<file path="config.mk">
export PLATFORM = ihp-sg13g2
export DESIGN_NAME = instruction_fetch_unit
export DESIGN_NICKNAME = d
export VERILOG_FILES = /design/src/rtl/mips_pkg.sv /design/src/rtl/if_id_register.sv /design/src/rtl/instruction_fetch_unit.sv
export SDC_FILE = /design/constraint.sdc
export NUM_CORES = 1
export LEC_CHECK = 0
export BUFFER_PORTS_ARGS = -buffer_cell sg13g2_buf_4
export CELL_PAD_IN_SITES_DETAIL_PLACEMENT = 1
export CELL_PAD_IN_SITES_GLOBAL_PLACEMENT = 2
export CORE_MARGIN = 25
export CORE_UTILIZATION = 37
export DETAILED_ROUTE_END_ITERATION = 16
export GPL_ROUTABILITY_DRIVEN = 0
export PLACE_DENSITY = 0.95
export SYNTH_ARGS = -nofsm -noshare
export SYNTH_HDL_FRONTEND = slang
export SYNTH_SLANG_ARGS = --single-unit
export TNS_END_PERCENT = 50
</file>
<file path="constraint.sdc">
create_clock -name clk -period 3.73 [get_ports clk]
set_input_delay 0 -clock clk [delete_from_list [all_inputs] [get_ports clk]]
set_output_delay 0 -clock clk [all_outputs]
set_load 0.02 [all_outputs]
</file>
<file path="src/rtl/mips_pkg.sv">
// rtl/mips_pkg.sv - shared constants and types for the Mini-MIPS datapath
package mips_pkg;

  localparam int          INSTR_W   = 32;
  localparam logic [5:0]  OPC_HALT  = 6'b111111;
  localparam logic [31:0] NOP_INSTR = 32'h0000_0000;
  localparam logic [31:0] PC_STEP   = 32'd4;

  typedef enum logic {
    ST_RUN    = 1'b0,
    ST_HALTED = 1'b1
  } fetch_state_t;

  // Primary opcode field of a MIPS instruction word.
  function automatic logic [5:0] opcode_of(input logic [INSTR_W-1:0] instr);
    return instr[31:26];
  endfunction

endpackage

</file>
<file path="src/rtl/if_id_register.sv">
// rtl/if_id_register.sv - IF/ID pipeline register with load, hold and bubble controls
module if_id_register
  import mips_pkg::*;
(
  input  logic               clk,
  input  logic               reset,
  input  logic               load,
  input  logic               bubble,
  input  logic [INSTR_W-1:0] next_instr,
  input  logic [31:0]        next_pc4,
  output logic [INSTR_W-1:0] instr,
  output logic [31:0]        pc4,
  output logic               valid
);

  // Bubble wins over load so a squashed fetch can never leak into decode;
  // with neither control asserted the register holds.
  always_ff @(posedge clk) begin
    if (reset) begin
      instr <= NOP_INSTR;
      pc4   <= 32'h0;
      valid <= 1'b0;
    end else if (bubble) begin
      instr <= NOP_INSTR;
      pc4   <= 32'h0;
      valid <= 1'b0;
    end else if (load) begin
      instr <= next_instr;
      pc4   <= next_pc4;
      valid <= 1'b1;
    end
  end

endmodule

</file>
<file path="src/rtl/instruction_fetch_unit.sv">
// rtl/instruction_fetch_unit.sv - PC, fetch state machine and IF/ID feed for Mini-MIPS
module instruction_fetch_unit
  import mips_pkg::*;
#(
  parameter logic [31:0] RESET_PC    = 32'h0000_0000,
  parameter logic [5:0]  HALT_OPCODE = OPC_HALT
) (
  input  logic               clk,
  input  logic               reset,
  input  logic               stall,
  input  logic               redirect_valid,
  input  logic [31:0]        redirect_pc,
  output logic [31:0]        imem_addr,
  input  logic [INSTR_W-1:0] imem_instr,
  output logic [INSTR_W-1:0] ifid_instr,
  output logic [31:0]        ifid_pc4,
  output logic               ifid_valid,
  output logic               halted,
  output logic [31:0]        fetch_count
);

  fetch_state_t state;
  logic [31:0]  pc;
  logic [31:0]  pc_plus4;
  logic         halt_word;
  logic         ifid_load;
  logic         ifid_bubble;
  logic         unused_redirect_bits;

  assign imem_addr            = pc;
  assign pc_plus4             = pc + PC_STEP;
  assign halt_word            = (opcode_of(imem_instr) == HALT_OPCODE);
  assign unused_redirect_bits = ^redirect_pc[1:0];

  // IF/ID control: redirect squashes everything (including a halt word on the
  // wrong path), stall freezes, a halt word or the halted state inserts a bubble.
  always_comb begin
    ifid_load   = 1'b0;
    ifid_bubble = 1'b0;
    if (state == ST_HALTED) begin
      ifid_bubble = 1'b1;
    end else if (redirect_valid) begin
      ifid_bubble = 1'b1;
    end else if (!stall) begin
      if (halt_word) begin
        ifid_bubble = 1'b1;
      end else begin
        ifid_load = 1'b1;
      end
    end
  end

  // Fetch state machine owning PC, sticky halt flag and delivered-instruction count.
  always_ff @(posedge clk) begin
    if (reset) begin
      state       <= ST_RUN;
      pc          <= {RESET_PC[31:2], 2'b00};
      halted      <= 1'b0;
      fetch_count <= 32'h0;
    end else begin
      case (state)
        ST_RUN: begin
          if (redirect_valid) begin
            pc <= {redirect_pc[31:2], 2'b00};
          end else if (stall) begin
            pc <= pc;
          end else if (halt_word) begin
            state  <= ST_HALTED;
            halted <= 1'b1;
          end else begin
            pc          <= pc_plus4;
            fetch_count <= fetch_count + 32'd1;
          end
        end
        ST_HALTED: begin
          halted <= 1'b1;
        end
        default: begin
          state <= ST_RUN;
        end
      endcase
    end
  end

  if_id_register u_if_id (
    .clk        (clk),
    .reset      (reset),
    .load       (ifid_load),
    .bubble     (ifid_bubble),
    .next_instr (imem_instr),
    .next_pc4   (pc_plus4),
    .instr      (ifid_instr),
    .pc4        (ifid_pc4),
    .valid      (ifid_valid)
  );

endmodule

</file>
* Word-level counts from Yosys, hierarchy flattened
Cells that the tools add are included.
** Operators by class
- Reduce and logical (&&, ||, !) cells :: 4
- Multiply operators :: 0
- Add/sub/neg operators :: 2
- Bitwise logic cells :: 4
- Order comparisons :: 0
- Multiplexer cells :: 17
- Divide/modulo/power cells :: 0
- Equality and inequality tests :: 6
- Shifts and indexed selects :: 0
** Operators by type and width (number)
- two-way mux 32 bit :: 3
- adder 32 x 1 -> 32 bit, second input constant :: 1
- adder 32 x 3 -> 32 bit, second input constant :: 1
- two-way mux 1 bit :: 13
- != test 2 bit, second input constant :: 4
- == test 6 bit, second input constant :: 1
- AND reduction 3 bit :: 2
- NOT 1 bit :: 4
- AND reduction 4 bit :: 1
- != test 2 x 1 -> 1 bit, second input constant :: 1
- case mux 1 bit (2 select lines) :: 1
- OR reduction 2 bit :: 1
** Word-level totals
- Output and inout port bits :: 130
- Register bits after elaboration :: 131
- Bits in latches :: 0
- Logic and storage cells :: 40
- Input port bits :: 68
- Memories :: 0
- ROM bits :: 0
- RAM bits :: 0

* Logic depth before layout (Yosys ltp)
Gate-level depths: netlist of the first run.
- Depth after elaboration :: 6
- Depth in mapped cells :: 9
- Mapped depth without buffers :: 5

* Hierarchy
A second synthesis of the first run with hierarchy kept.
** Second synthesis, totals
- Cell total of the unflattened synthesis :: 853
- Area total of the unflattened synthesis :: 13651.1 µm²
** By module, submodules not included
- instruction_fetch_unit :: area each 8133.5 µm², instances 1, cells an instance 571
- if_id_register :: area each 5517.6 µm², instances 1, cells an instance 282

* Worst setup path after synthesis of the first run
Ideal clock, no wire load.
- Kind :: reg2reg
- Start :: reg pc[9], in the netlist imem_addr[9]
- End :: reg pc[26], in the netlist imem_addr[26]
- Path buffers :: 3
- Arrival :: 1261 ps
- Cell stages (with the launch flop) :: 9
- Slack :: 2350 ps
- Setup time :: 119 ps
- Data required time :: 3611 ps
- Cell sequence :: dfrbpq_1 buf_8 and4_1 buf_4 and4_1 buf_8 nand4_1 mux2_1 a21o_1
** Between the ends
- Word-level cells in the longest chain between the ends :: 4
** Ends and longest elaborated chain
- start: declaration :: line instruction_fetch_unit.sv:23 : logic [31:0] pc;
- start signal: assignment :: line instruction_fetch_unit.sv:57 : pc <= {RESET_PC[31:2], 2'b00};
- start signal: assignment :: line instruction_fetch_unit.sv:64 : pc <= {redirect_pc[31:2], 2'b00};
- start signal: assignment :: line instruction_fetch_unit.sv:66 : pc <= pc;
- adder 32 x 3 -> 32 bit :: line instruction_fetch_unit.sv:31 : assign pc_plus4 = pc + PC_STEP;
- two-way mux 32 bit :: line instruction_fetch_unit.sv:67 : end else if (halt_word) begin
- two-way mux 32 bit :: line instruction_fetch_unit.sv:65 : end else if (stall) begin
- two-way mux 32 bit :: line instruction_fetch_unit.sv:63 : if (redirect_valid) begin
No other way between the ends. The select of a mux whose other input is x is not followed.
A chain may end at the register's enable or synchronous reset.

* Worst setup path after layout of the first run
- Start :: reg pc[9], in the netlist imem_addr[9]
- End :: reg u_if_id.pc4[24]
** Between the ends
- Word-level cells in the longest chain between the ends :: 1
** Ends and longest elaborated chain
- adder 32 x 3 -> 32 bit :: line instruction_fetch_unit.sv:31
- end signal: assignment :: line if_id_register.sv:29 : pc4 <= next_pc4;
- end: declaration :: line if_id_register.sv:12 : output logic [31:0] pc4,
No other way between the ends.

==> run summary, run 1 <==
clock sink total: 127
Die ar.: 56000 µm²
post-synthesis register bit count: 127
via/cell ratio: 5.61
max-fanout violation count: 1
largest net degree at the start of global routing: 17
# IOs: 198
Design Power: 0.00406 W
vias in the first global route: 7382
area delta synth->final: 45.9%
clock root cell: buf_8
Initial Util: 38.2%
Max Fclk: 0.487 GHz
failing checks: max-fanout violations
antenna-violating nets left: 0
Max FO, Critical Path: 8
Bufs on Longest Clock Path: 3
Final Util: 55.8%
Distinct cells, synth: 34
antenna violations before repair: 0
worst hold path depth: 4
Reg clk slew, reported paths: 0.02 ns
post-synth top area cell: dfrbpq_1
DIE HEIGHT: 237 µm
nets: 1295
Die X: 237 µm
Worst slew margin: 71.8%
skew final: 0.00494 ns
TritonCTS clock tree: built
gr usage total: 8.85%
final setup vio count: 0
routed wire length: 37500 µm
Detail Placement HPWL: 28100 µm
post-CTS sizing: 0
wire length on Metal4: 582 µm
Arr. time, crit path: 2.30 ns
IO Port Bufs: 191
register area: 6220 µm²
first-pass GRT wire length: 55600 µm
total grt overflow: 0
num tapcells: 0
DR WL Metal3: 17000 µm
wl on Metal2: 20000 µm
clock insertion delay at the later pin of the skew report: 0.37 ns
Worst Hold Endpoint: imem_addr[31]
DR iter-0 viols: 312
Max Slew Vio Count: 0
startpoint types: flop
Fill cells: 2221
DRC viols: 0
Min-Delay Path Class: input port to flop
Yosys Warn Count: 1
Setup TNS: 0 ns
footprint of the multi-input gates: 5530 µm²
core area: 33700 µm²
highest-delay cell along the critical path: nand4_1
H-tree Lvls: 5
share of cells above drive strength 1: 20.5%
Power Dens Cells: 216 nW/µm²
CTS buffer count: 49
final hold vios: 0
r2r endpoint: u_if_id.pc4[24]
First-pass DRT Iterations: 4
sequential area share after synthesis: 48.3%
Placed Cells incl. Taps: 1110
worst setup path class: flop to flop
r2r setup slk: 1.68 ns
unrepaired setup endpoints after global routing: false
non-filler cells, final: 1226
Slew @ Worst Pin: 0.708 ns
crit-path max cell delay: 0.62 ns
n_diodes: 0
status: complete, but fails checks
vias after detailed routing: 6876
Synth top area share: 48.3%
Worst R2R Start: imem_addr[9]
Row Count: 48
Mapped Area: 12900 µm²
syn_area_per_cell: 15.9 µm²
Worst setup EP type: flop
Wirelength per Cell: 30.6 µm
origin of the worst min-delay path: redirect_valid
Pleak: 967 nW
final worst-path cycle share: 55.0%
crit path time final: 2.05 ns
Cells after Synth: 810
max_cap viols: 0
Max VDD drop: 0.00270 V
Synth area leaders: dfrbpq_1 (48%), o21ai_1 (6.6%), a21oi_1 (6.6%)
critical path data required time: 3.98 ns
Reg2Reg Depth: 6
worst path cell trace: and4_1 > nand4_1 > buf_1 > nor3_1 > mux2_1 > nor2_1
registers in the layout (all words and copies together), names as in the netlist:
register	cells
imem_addr	30
u_if_id.instr	32
halted	1
state	1
u_if_id.pc4	30
fetch_count	32
u_if_id.valid	1
critical path, delay by kind of cell (launching register included):
family | cells | cell delay [ns]
buf+inv | 1 | 0.30
flops | 1 | 0.27
mux | 1 | 0.21
simple gates | 4 | 1.16
worst max-delay path by stage:
stage / from / end / slack, ns / depth (start not counted)
after floorplan: imem_addr[9] / imem_addr[26] / 2.35 / 8
after global placement: imem_addr[9] / imem_addr[28] / 1.75 / 6
after detailed placement: imem_addr[9] / u_if_id.pc4[20] / 1.74 / 6
after CTS: imem_addr[9] / u_if_id.pc4[24] / 1.70 / 6
after global routing: imem_addr[9] / u_if_id.pc4[24] / 1.54 / 6
final: imem_addr[9] / u_if_id.pc4[24] / 1.68 / 6
stage by stage:
| stage | hold WS [ns] | area, µm² | setup WS (ns) |
|---|---|---|---|
| after floorplan | 0.0990 | 13800 | 2.35 |
| after global placement | 0.175 | 16200 | 1.75 |
| after detailed placement | 0.184 | 16200 | 1.74 |
| after CTS | 0.0280 | 18800 | 1.70 |
| after global routing | 0.0395 | 18800 | 1.54 |
| final | 0.0210 | 18800 | 1.68 |
timing repair:
item | in CTS | in global routing
setup buffers | 0 | 0
endpoints found under the hold margin | 67 | 0
hold buffers | 66 | 0
metal layers:
metal | share of wire (%) | GRT usage, %
Metal2 | 53 | 21.9
Metal3 | 45 | 14.1
Metal4 | 1.6 | 0.142
Metal5 | 0 | 0
placed cells by master, fill, tap and decap left out, types with 14 or more instances in the layout:
cell	count
buf_8	33
nand4_1	31
buf_1	68
xor2_1	20
tiehi	127
buf_16	16
a21oi_1	93
xnor2_1	17
dlygate4sd3_1	66
dfrbpq_1	127
and4_1	14
nor2_1	71
o21ai_1	94
nand2_1	29
buf_4	191
and2_1	23
inv_1	44
nand3_1	25
nor3_1	29
cell type report:
cell class / instances / area share (%)
Sequential cell: 127 / 33.1
Multi-Input combinational cell: 550 / 29.4
Timing Repair Buffer: 325 / 23.1
Clock buffer: 49 / 8.00
Tie cell: 131 / 5.06
Inverter: 43 / 1.25
Clock inverter: 1 / 0.0290
where the power goes:
part           switching (W)  internal [W]  total, W
clock               0.000521       0.00127   0.00179
sequential         0.0000306       0.00190   0.00193
combinational       0.000178      0.000158  0.000336
total               0.000729       0.00333   0.00406
kinds of logic after synthesis:
kind of cell	synth area share [%]
AND/OR/NAND/NOR	21.6
other	0.113
buffers and inverters	8.62
XOR/XNOR	4.17
flip-flops	48.3
multiplexers	1.69
AO/OA/AOI/OAI	15.5
cell usage after synthesis, drive strengths merged:
library cell and n:
a21o 9, a21oi 93, a221oi 8, a22oi 7
and2 23, and3 3, and4 14, buf 88
dfrbpq 127, inv 43, mux2 12, nand2 29
nand2b 11, nand3 25, nand3b 3, nand4 31
nor2 72, nor2b 11, nor3 34, nor4 15
o21ai 94, or2 6, or3 10, or4 3
tiehi 1, tielo 1, xnor2 17, xor2 20
Note: power is estimated with default switching activity, not from simulation.
==> run 2, diff against run 1 <==
- CORE_UTILIZATION: 37 -> 35
- PLACE_DENSITY: 0.95 -> 0.93
- clock period: 3.73 -> 1.95 ns (I/O delays scaled with it)
==> run 2 against run 1 <==
The run still ends with max-fanout violations unresolved. Core utilization decreased by 3.3 points. Setup slack got worse by 1.5 ns. Clock skew increased by 0.0015 ns. Via count increased by 0.60%. Power increased by 92%. First-iteration DRC count increased by 16%. Cell count increased by 1.3%. Worst hold slack improved by 0.19 ns. Sequential cell count unchanged.
==> run summary, run 2 (synthesis results as in run 1) <==
worst hold path depth: 3 (-1)
Reg2Reg Depth: 8 (+2)
final worst-path cycle share: 92.7% (+38 points)
largest net degree at the start of global routing: 17 (unchanged)
Max Fclk: 0.553 GHz (+13%)
final setup vio count: 0 (unchanged)
share of cells above drive strength 1: 20.8% (+0.30 points)
Slew @ Worst Pin: 0.401 ns (-0.307 ns)
register area: 6220 µm² (unchanged)
status: complete, but fails checks
n_diodes: 0 (unchanged)
Design Power: 0.00778 W (+92%)
Arr. time, crit path: 2.06 ns (-0.24 ns)
Placed Cells incl. Taps: 1125 (+1.4%)
antenna-violating nets left: 0 (unchanged)
Power Dens Cells: 411 nW/µm² (+90%)
Fill cells: 2400 (+8.1%)
non-filler cells, final: 1242 (+1.3%)
Bufs on Longest Clock Path: 3 (unchanged)
critical path data required time: 2.20 ns (-1.78 ns)
routed wire length: 37200 µm (-0.99%)
final hold vios: 0 (unchanged)
r2r setup slk: 0.14 ns (-1.54 ns)
Reg clk slew, reported paths: 0.02 ns (about the same)
max_cap viols: 0 (unchanged)
footprint of the multi-input gates: 5550 µm² (+0.23%)
Max Slew Vio Count: 0 (unchanged)
Die X: 242 µm (+2.2%)
commonest non-fill, non-tap cell in the layout: buf_4
skew final: 0.00642 ns (+0.00148 ns)
core area: 36100 µm² (+7.1%)
Die ar.: 58500 µm² (+4.5%)
crit path time final: 1.81 ns (-0.244 ns)
# IOs: 198 (unchanged)
CP startpoint: state
post-CTS setup-driven buffer insertion count: 0 (unchanged)
first-pass GRT wire length: 56500 µm (+1.6%)
r2r endpoint: u_if_id.instr[29]
startpoint types: flop
worst setup path class: flop to flop
wire length on Metal4: 540 µm (-7.2%)
failing checks: max-fanout violations
IO Port Bufs: 191 (unchanged)
Detail Placement HPWL: 28400 µm (+0.95%)
TritonCTS clock tree: built
most frequent cells in the layout: buf_4 (191), dfrbpq_1 (127), tiehi (127), o21ai_1 (94), a21oi_1 (92)
DR WL Metal3: 16600 µm (-2.1%)
via/cell ratio: 5.57 (-0.70%)
max-fanout violation count: 1 (unchanged)
slack of the critical path: 0.142 ns (-1.54 ns)
Wirelength per Cell: 29.9 µm (-2.3%)
Pleak: 1110 nW (+15%)
Max VDD drop: 0.00872 V (+220%)
total grt overflow: 0 (unchanged)
gr usage total: 8.48% (-0.38 points)
Max FO, Critical Path: 8 (unchanged)
DRC viols: 0 (unchanged)
Worst R2R Start: state
wl on Metal2: 20000 µm (+0.15%)
Worst Hold Endpoint: imem_addr[29]
Initial Util: 35.7% (-2.5 points)
Min-Delay Path Class: input port to flop
DIE HEIGHT: 242 µm (+2.2%)
top flop regs: fetch_count (32), u_if_id.instr (32)
Row Count: 50 (+4.2%)
unrepaired setup endpoints after global routing: false
Worst setup EP type: flop
DR iter-0 viols: 363 (+16%)
num tapcells: 0 (unchanged)
nets: 1311 (+1.2%)
origin of the worst min-delay path: redirect_valid
CTS buffer count: 49 (unchanged)
clock root cell: buf_8
H-tree Lvls: 5 (unchanged)
vias after detailed routing: 6917 (+0.60%)
antenna violations before repair: 0 (unchanged)
clock insertion delay at the later pin of the skew report: 0.37 ns (about the same)
area delta synth->final: 47.0%
pre-CTS setup slack: 0.350 ns (-1.39 ns)
Worst slew margin: 84.0% (+12 points)
vias in the first global route: 7643 (+3.5%)
clock sink total: 127 (unchanged)
First-pass DRT Iterations: 4 (unchanged)
Setup TNS: 0 ns (unchanged)
## run 2: cell types whose count changed in the layout (fill, tap and decap cells not counted), sizes merged
cell	previous run	this run
dlygate4sd3	66	67
buf	308	323
## run 2: where the power goes
part           switching (W)  internal [W]  total [W]
Combinational       0.000335      0.000306   0.000641
Clock                0.00101       0.00243    0.00344
Sequential         0.0000578       0.00364    0.00369
## run 2: how the worst max path moves through the flow
stage                   endpoint  slack [ns]
3_5_place_dp       imem_addr[29]        0.35
4_1_cts        u_if_id.instr[29]        0.04
5_1_grt        u_if_id.instr[29]        0.02
6_report       u_if_id.instr[29]        0.14
3_3_place_gp       imem_addr[29]        0.41
2_1_floorplan      imem_addr[26]        0.57
## run 2: cell type report
class / count / share of cell area, %
Sequential cell: 127 / 32.8
Tie cell: 131 / 5.02
Clock buffer: 49 / 7.94
Inverter: 43 / 1.24
Timing Repair Buffer: 341 / 23.6
Clock inverter: 1 / 0.0287
Multi-Input combinational cell: 550 / 29.3
## run 2: timing repair
item,in CTS,in global routing
setup endpoints to repair,0,2
hold endpoints to repair,71,0
hold buffers,67,0
gates resized for setup,0,2
## run 2: stage by stage
| stage | cell area [µm²] | hold WS [ns] | utilization, % |
|---|---|---|---|
| after floorplan | 13800 | 0.0990 | - |
| after detailed placement | 16300 | 0.184 | 45.2 |
| after global routing | 18900 | 0.205 | 52.5 |
| after global placement | 16300 | 0.176 | 45.2 |
| final | 18900 | 0.213 | 52.5 |
| after CTS | 18900 | 0.195 | 52.4 |
## run 2: worst max-delay path, stage by stage, from the launching register on
cell,delay (ns)
dfrbpq_1,0.23
or3_1,0.19
a21oi_2,0.14
buf_1,0.20
buf_1,0.17
buf_1,0.22
o21ai_1,0.11
a21oi_1,0.07
dlygate4sd3_1,0.37
## run 2: per-layer routing
layer   share of wire [%]  GRT usage [%]
Metal3                 45           13.5
Metal2                 54           21.2
Metal4                1.5              0
Metal5                  0              0
==> run 3, diff against run 2 <==
- PLACE_DENSITY: 0.93 -> 0.91
- SYNTH_HIERARCHICAL: unset -> 1
==> run 3 against run 2 <==
The run still ends with max-fanout violations unresolved. Cell count up 4.6%. Clock power about the same. Combinational power fell by 4.7%. Synthesized cell count up 5.3%. Sequential cell count rose by 2. First-iteration DRC count shrank 0.83%.
==> run summary, run 3 <==
status: complete, but fails checks
failing checks: max-fanout violations
Power Dens Cells: 394 nW/µm² (-4.0%)
final worst-path cycle share: 81.1% (-12 points)
first-pass GRT wire length: 56300 µm (-0.33%)
DIE HEIGHT: 247 µm (+2.3%)
unrepaired setup endpoints after global routing: false
syn_area_per_cell: 16.0 µm² (+0.64%)
highest-delay cell along the critical path: nand4_1
Synth top area share: 46.3% (-2.0 points)
Arr. time, crit path: 1.82 ns (-0.24 ns)
Detail Placement HPWL: 28500 µm (+0.61%)
crit path time final: 1.58 ns (-0.226 ns)
Max FO, Critical Path: 8 (unchanged)
crit-path max cell delay: 0.32 ns (-0.05 ns)
Initial Util: 36.0% (+0.31 points)
nets: 1368 (+4.3%)
Distinct cells, synth: 34 (unchanged)
Worst slew margin: 83.9% (-0.11 points)
Min-Delay Path Class: input port to flop
most frequent cells in the layout: buf_4 (193), dfrbpq_1 (129), tiehi (129), nand2_1 (101), buf_1 (83)
post-synthesis register bit count: 129 (+1.6%)
area delta synth->final: 44.2%
origin of the worst min-delay path: stall
clock sink total: 129 (+1.6%)
synth cell count leaders: dfrbpq_1 (129), nand2_1 (101), nand2b_1 (77)
commonest non-fill, non-tap cell in the layout: buf_4
hold_ws: 0.113 ns (-0.0996 ns)
Worst path top cell family by delay: simple AND/OR/NAND/NOR gates
First-pass DRT Iterations: 4 (unchanged)
max-fanout violation count: 1 (unchanged)
Die ar.: 61300 µm² (+4.7%)
most frequent cell after synthesis: dfrbpq_1
post-CTS setup-driven buffer insertion count: 0 (unchanged)
slack of the critical path: 0.368 ns (+0.226 ns)
total grt overflow: 0 (unchanged)
worst path cell trace: and4_1 > nand4_1 > buf_1 > nor4_1 > xnor2_1 > nor2_1
Worst setup EP type: flop
routed wire length: 37100 µm (about the same)
sequential area share after synthesis: 46.3% (-2.0 points)
Worst R2R Start: fetch_count[1]
vias after detailed routing: 7117 (+2.9%)
Setup TNS: 0 ns (unchanged)
largest net degree at the start of global routing: 17 (unchanged)
Cells after Synth: 853 (+5.3%)
antenna violations before repair: 0 (unchanged)
gr usage total: 8.03% (-0.44 points)
DRC viols: 0 (unchanged)
critical path data required time: 2.19 ns (about the same)
pre-CTS setup slack: 0.351 ns (+0.000881 ns)
Slew @ Worst Pin: 0.404 ns (+0.00270 ns)
DR iter-0 viols: 360 (-0.83%)
TritonCTS clock tree: built
Max Slew Vio Count: 0 (unchanged)
IO Port Bufs: 193 (+1.0%)
antenna-violating nets left: 0 (unchanged)
Yosys Warn Count: 4 (+3)
Max Fclk: 0.632 GHz (+14%)
max_cap viols: 0 (unchanged)
core area: 37900 µm² (+5.1%)
num tapcells: 0 (unchanged)
Pleak: 1170 nW (+5.6%)
skew final: 0.00746 ns (+0.00104 ns)
Synth area leaders: dfrbpq_1 (46%), nand2_1 (5.4%), a21oi_2 (5.3%)
vias in the first global route: 7544 (-1.3%)
CP startpoint: fetch_count[1]
Max VDD drop: 0.0100 V (+15%)
Reg clk slew, reported paths: 0.02 ns (about the same)
Fill cells: 2556 (+6.5%)
# IOs: 198 (unchanged)
post-synth top area cell: dfrbpq_1
Die X: 247 µm (+2.3%)
top flop regs: fetch_count (32), u_if_id/instr (32), u_if_id/pc4 (32)
worst setup path class: flop to flop
CTS buffer count: 49 (unchanged)
H-tree Lvls: 5 (unchanged)
Bufs on Longest Clock Path: 3 (unchanged)
Mapped Area: 13700 µm² (+6.0%)
n_diodes: 0 (unchanged)
clock root cell: buf_8
share of cells above drive strength 1: 23.1% (+2.3 points)
Row Count: 51 (+2.0%)
via/cell ratio: 5.48 (-1.6%)
final hold vios: 0 (unchanged)
Most used DFF post-synth: dfrbpq_1
CP bufs+invs: 1 (-3)
post-CTS sizing: 0 (unchanged)
final setup vio count: 0 (unchanged)
clock insertion delay at the later pin of the skew report: 0.37 ns (about the same)
startpoint types: flop
Wirelength per Cell: 28.6 µm (-4.4%)
[run 3: cell count changes after synthesis, moves of 10 or more]
cell | previous run | this run
nor4_1 | 10 | 20
inv_1 | 43 | 21
nor3_1 | 29 | 19
xnor2_1 | 17 | 37
nand2_1 | 29 | 101
buf_1 | 50 | 37
nand4_1 | 31 | 21
o21ai_1 | 94 | 36
a21oi_1 | 93 | 57
a21oi_2 | 0 | 50
nand2b_1 | 11 | 77
[run 3: kinds of logic (layout without fill, tap and decap cells)]
kind of cell	after synthesis	in the layout	share of synthesized area [%]
AO/OA/AOI/OAI	167	167	13.6
XOR/XNOR	51	51	5.42
buffers and inverters	101	417	7.86
flip-flops	129	129	46.3
multiplexers	7	7	0.930
other	3	133	0.159
AND/OR/NAND/NOR	395	395	25.7
[run 3: stage by stage]
stage | util, % | cells | instance area, µm² | total power, W
floorplan | - | 983 | 14600 | 0.00404
global placement | 45.1 | 1185 | 17100 | 0.00425
detailed placement | 45.1 | 1185 | 17100 | 0.00426
CTS | 51.9 | 1299 | 19700 | 0.00781
global route | 51.9 | 1299 | 19700 | 0.00802
finish | 51.9 | 1299 | 19700 | 0.00776
[run 3: metal layers]
layer   global-route usage [%]  share of wire (%)  up-vias  routed length (µm)
Metal3                    12.5                 45       93               16500
Metal1                       -                  -     3756                   -
Metal4                  0.0562                1.8        0                 664
Metal2                    20.4                 54     3268               19900
Metal5                       0                  0        -                   0
[run 3: power breakdown]
part	switching, W	internal [W]
sequential	0.0000473	0.00366
combinational	0.000308	0.000302
clock	0.00101	0.00243
total	0.00136	0.00639
[run 3: final timing paths]
path	slack [ns]	cells past startpoint	endpoint
setup / recovery	0.37	6	fetch_count[20]
hold reg to reg	0.30	2	u_if_id/valid
setup reg to reg	0.37	6	fetch_count[20]
hold / removal	0.11	5	state
[run 3: layout make-up]
| cell class | instances | area, µm² | share of cell area [%] |
|---|---|---|---|
| multi-input combinational | 620 | 6240 | 31.7 |
| clock inverter | 1 | 5.44 | 0.0277 |
| tie | 133 | 965 | 4.91 |
| sequential | 129 | 6320 | 32.1 |
| clock buffer | 49 | 1500 | 7.64 |
| inverter | 21 | 114 | 0.581 |
| timing repair buffer | 346 | 4530 | 23.0 |
[run 3: timing repair]
action                     CTS  global route
setup endpoints to repair    0             0
hold endpoints to repair    64             0
hold buffers                64             0
[run 3: worst register-to-register path, stage by stage, from the launching register on]
cell	delay, ns
dfrbpq_1	0.25
and4_1	0.25
nand4_1	0.32
buf_1	0.22
nor4_1	0.23
xnor2_1	0.14
nor2_1	0.05
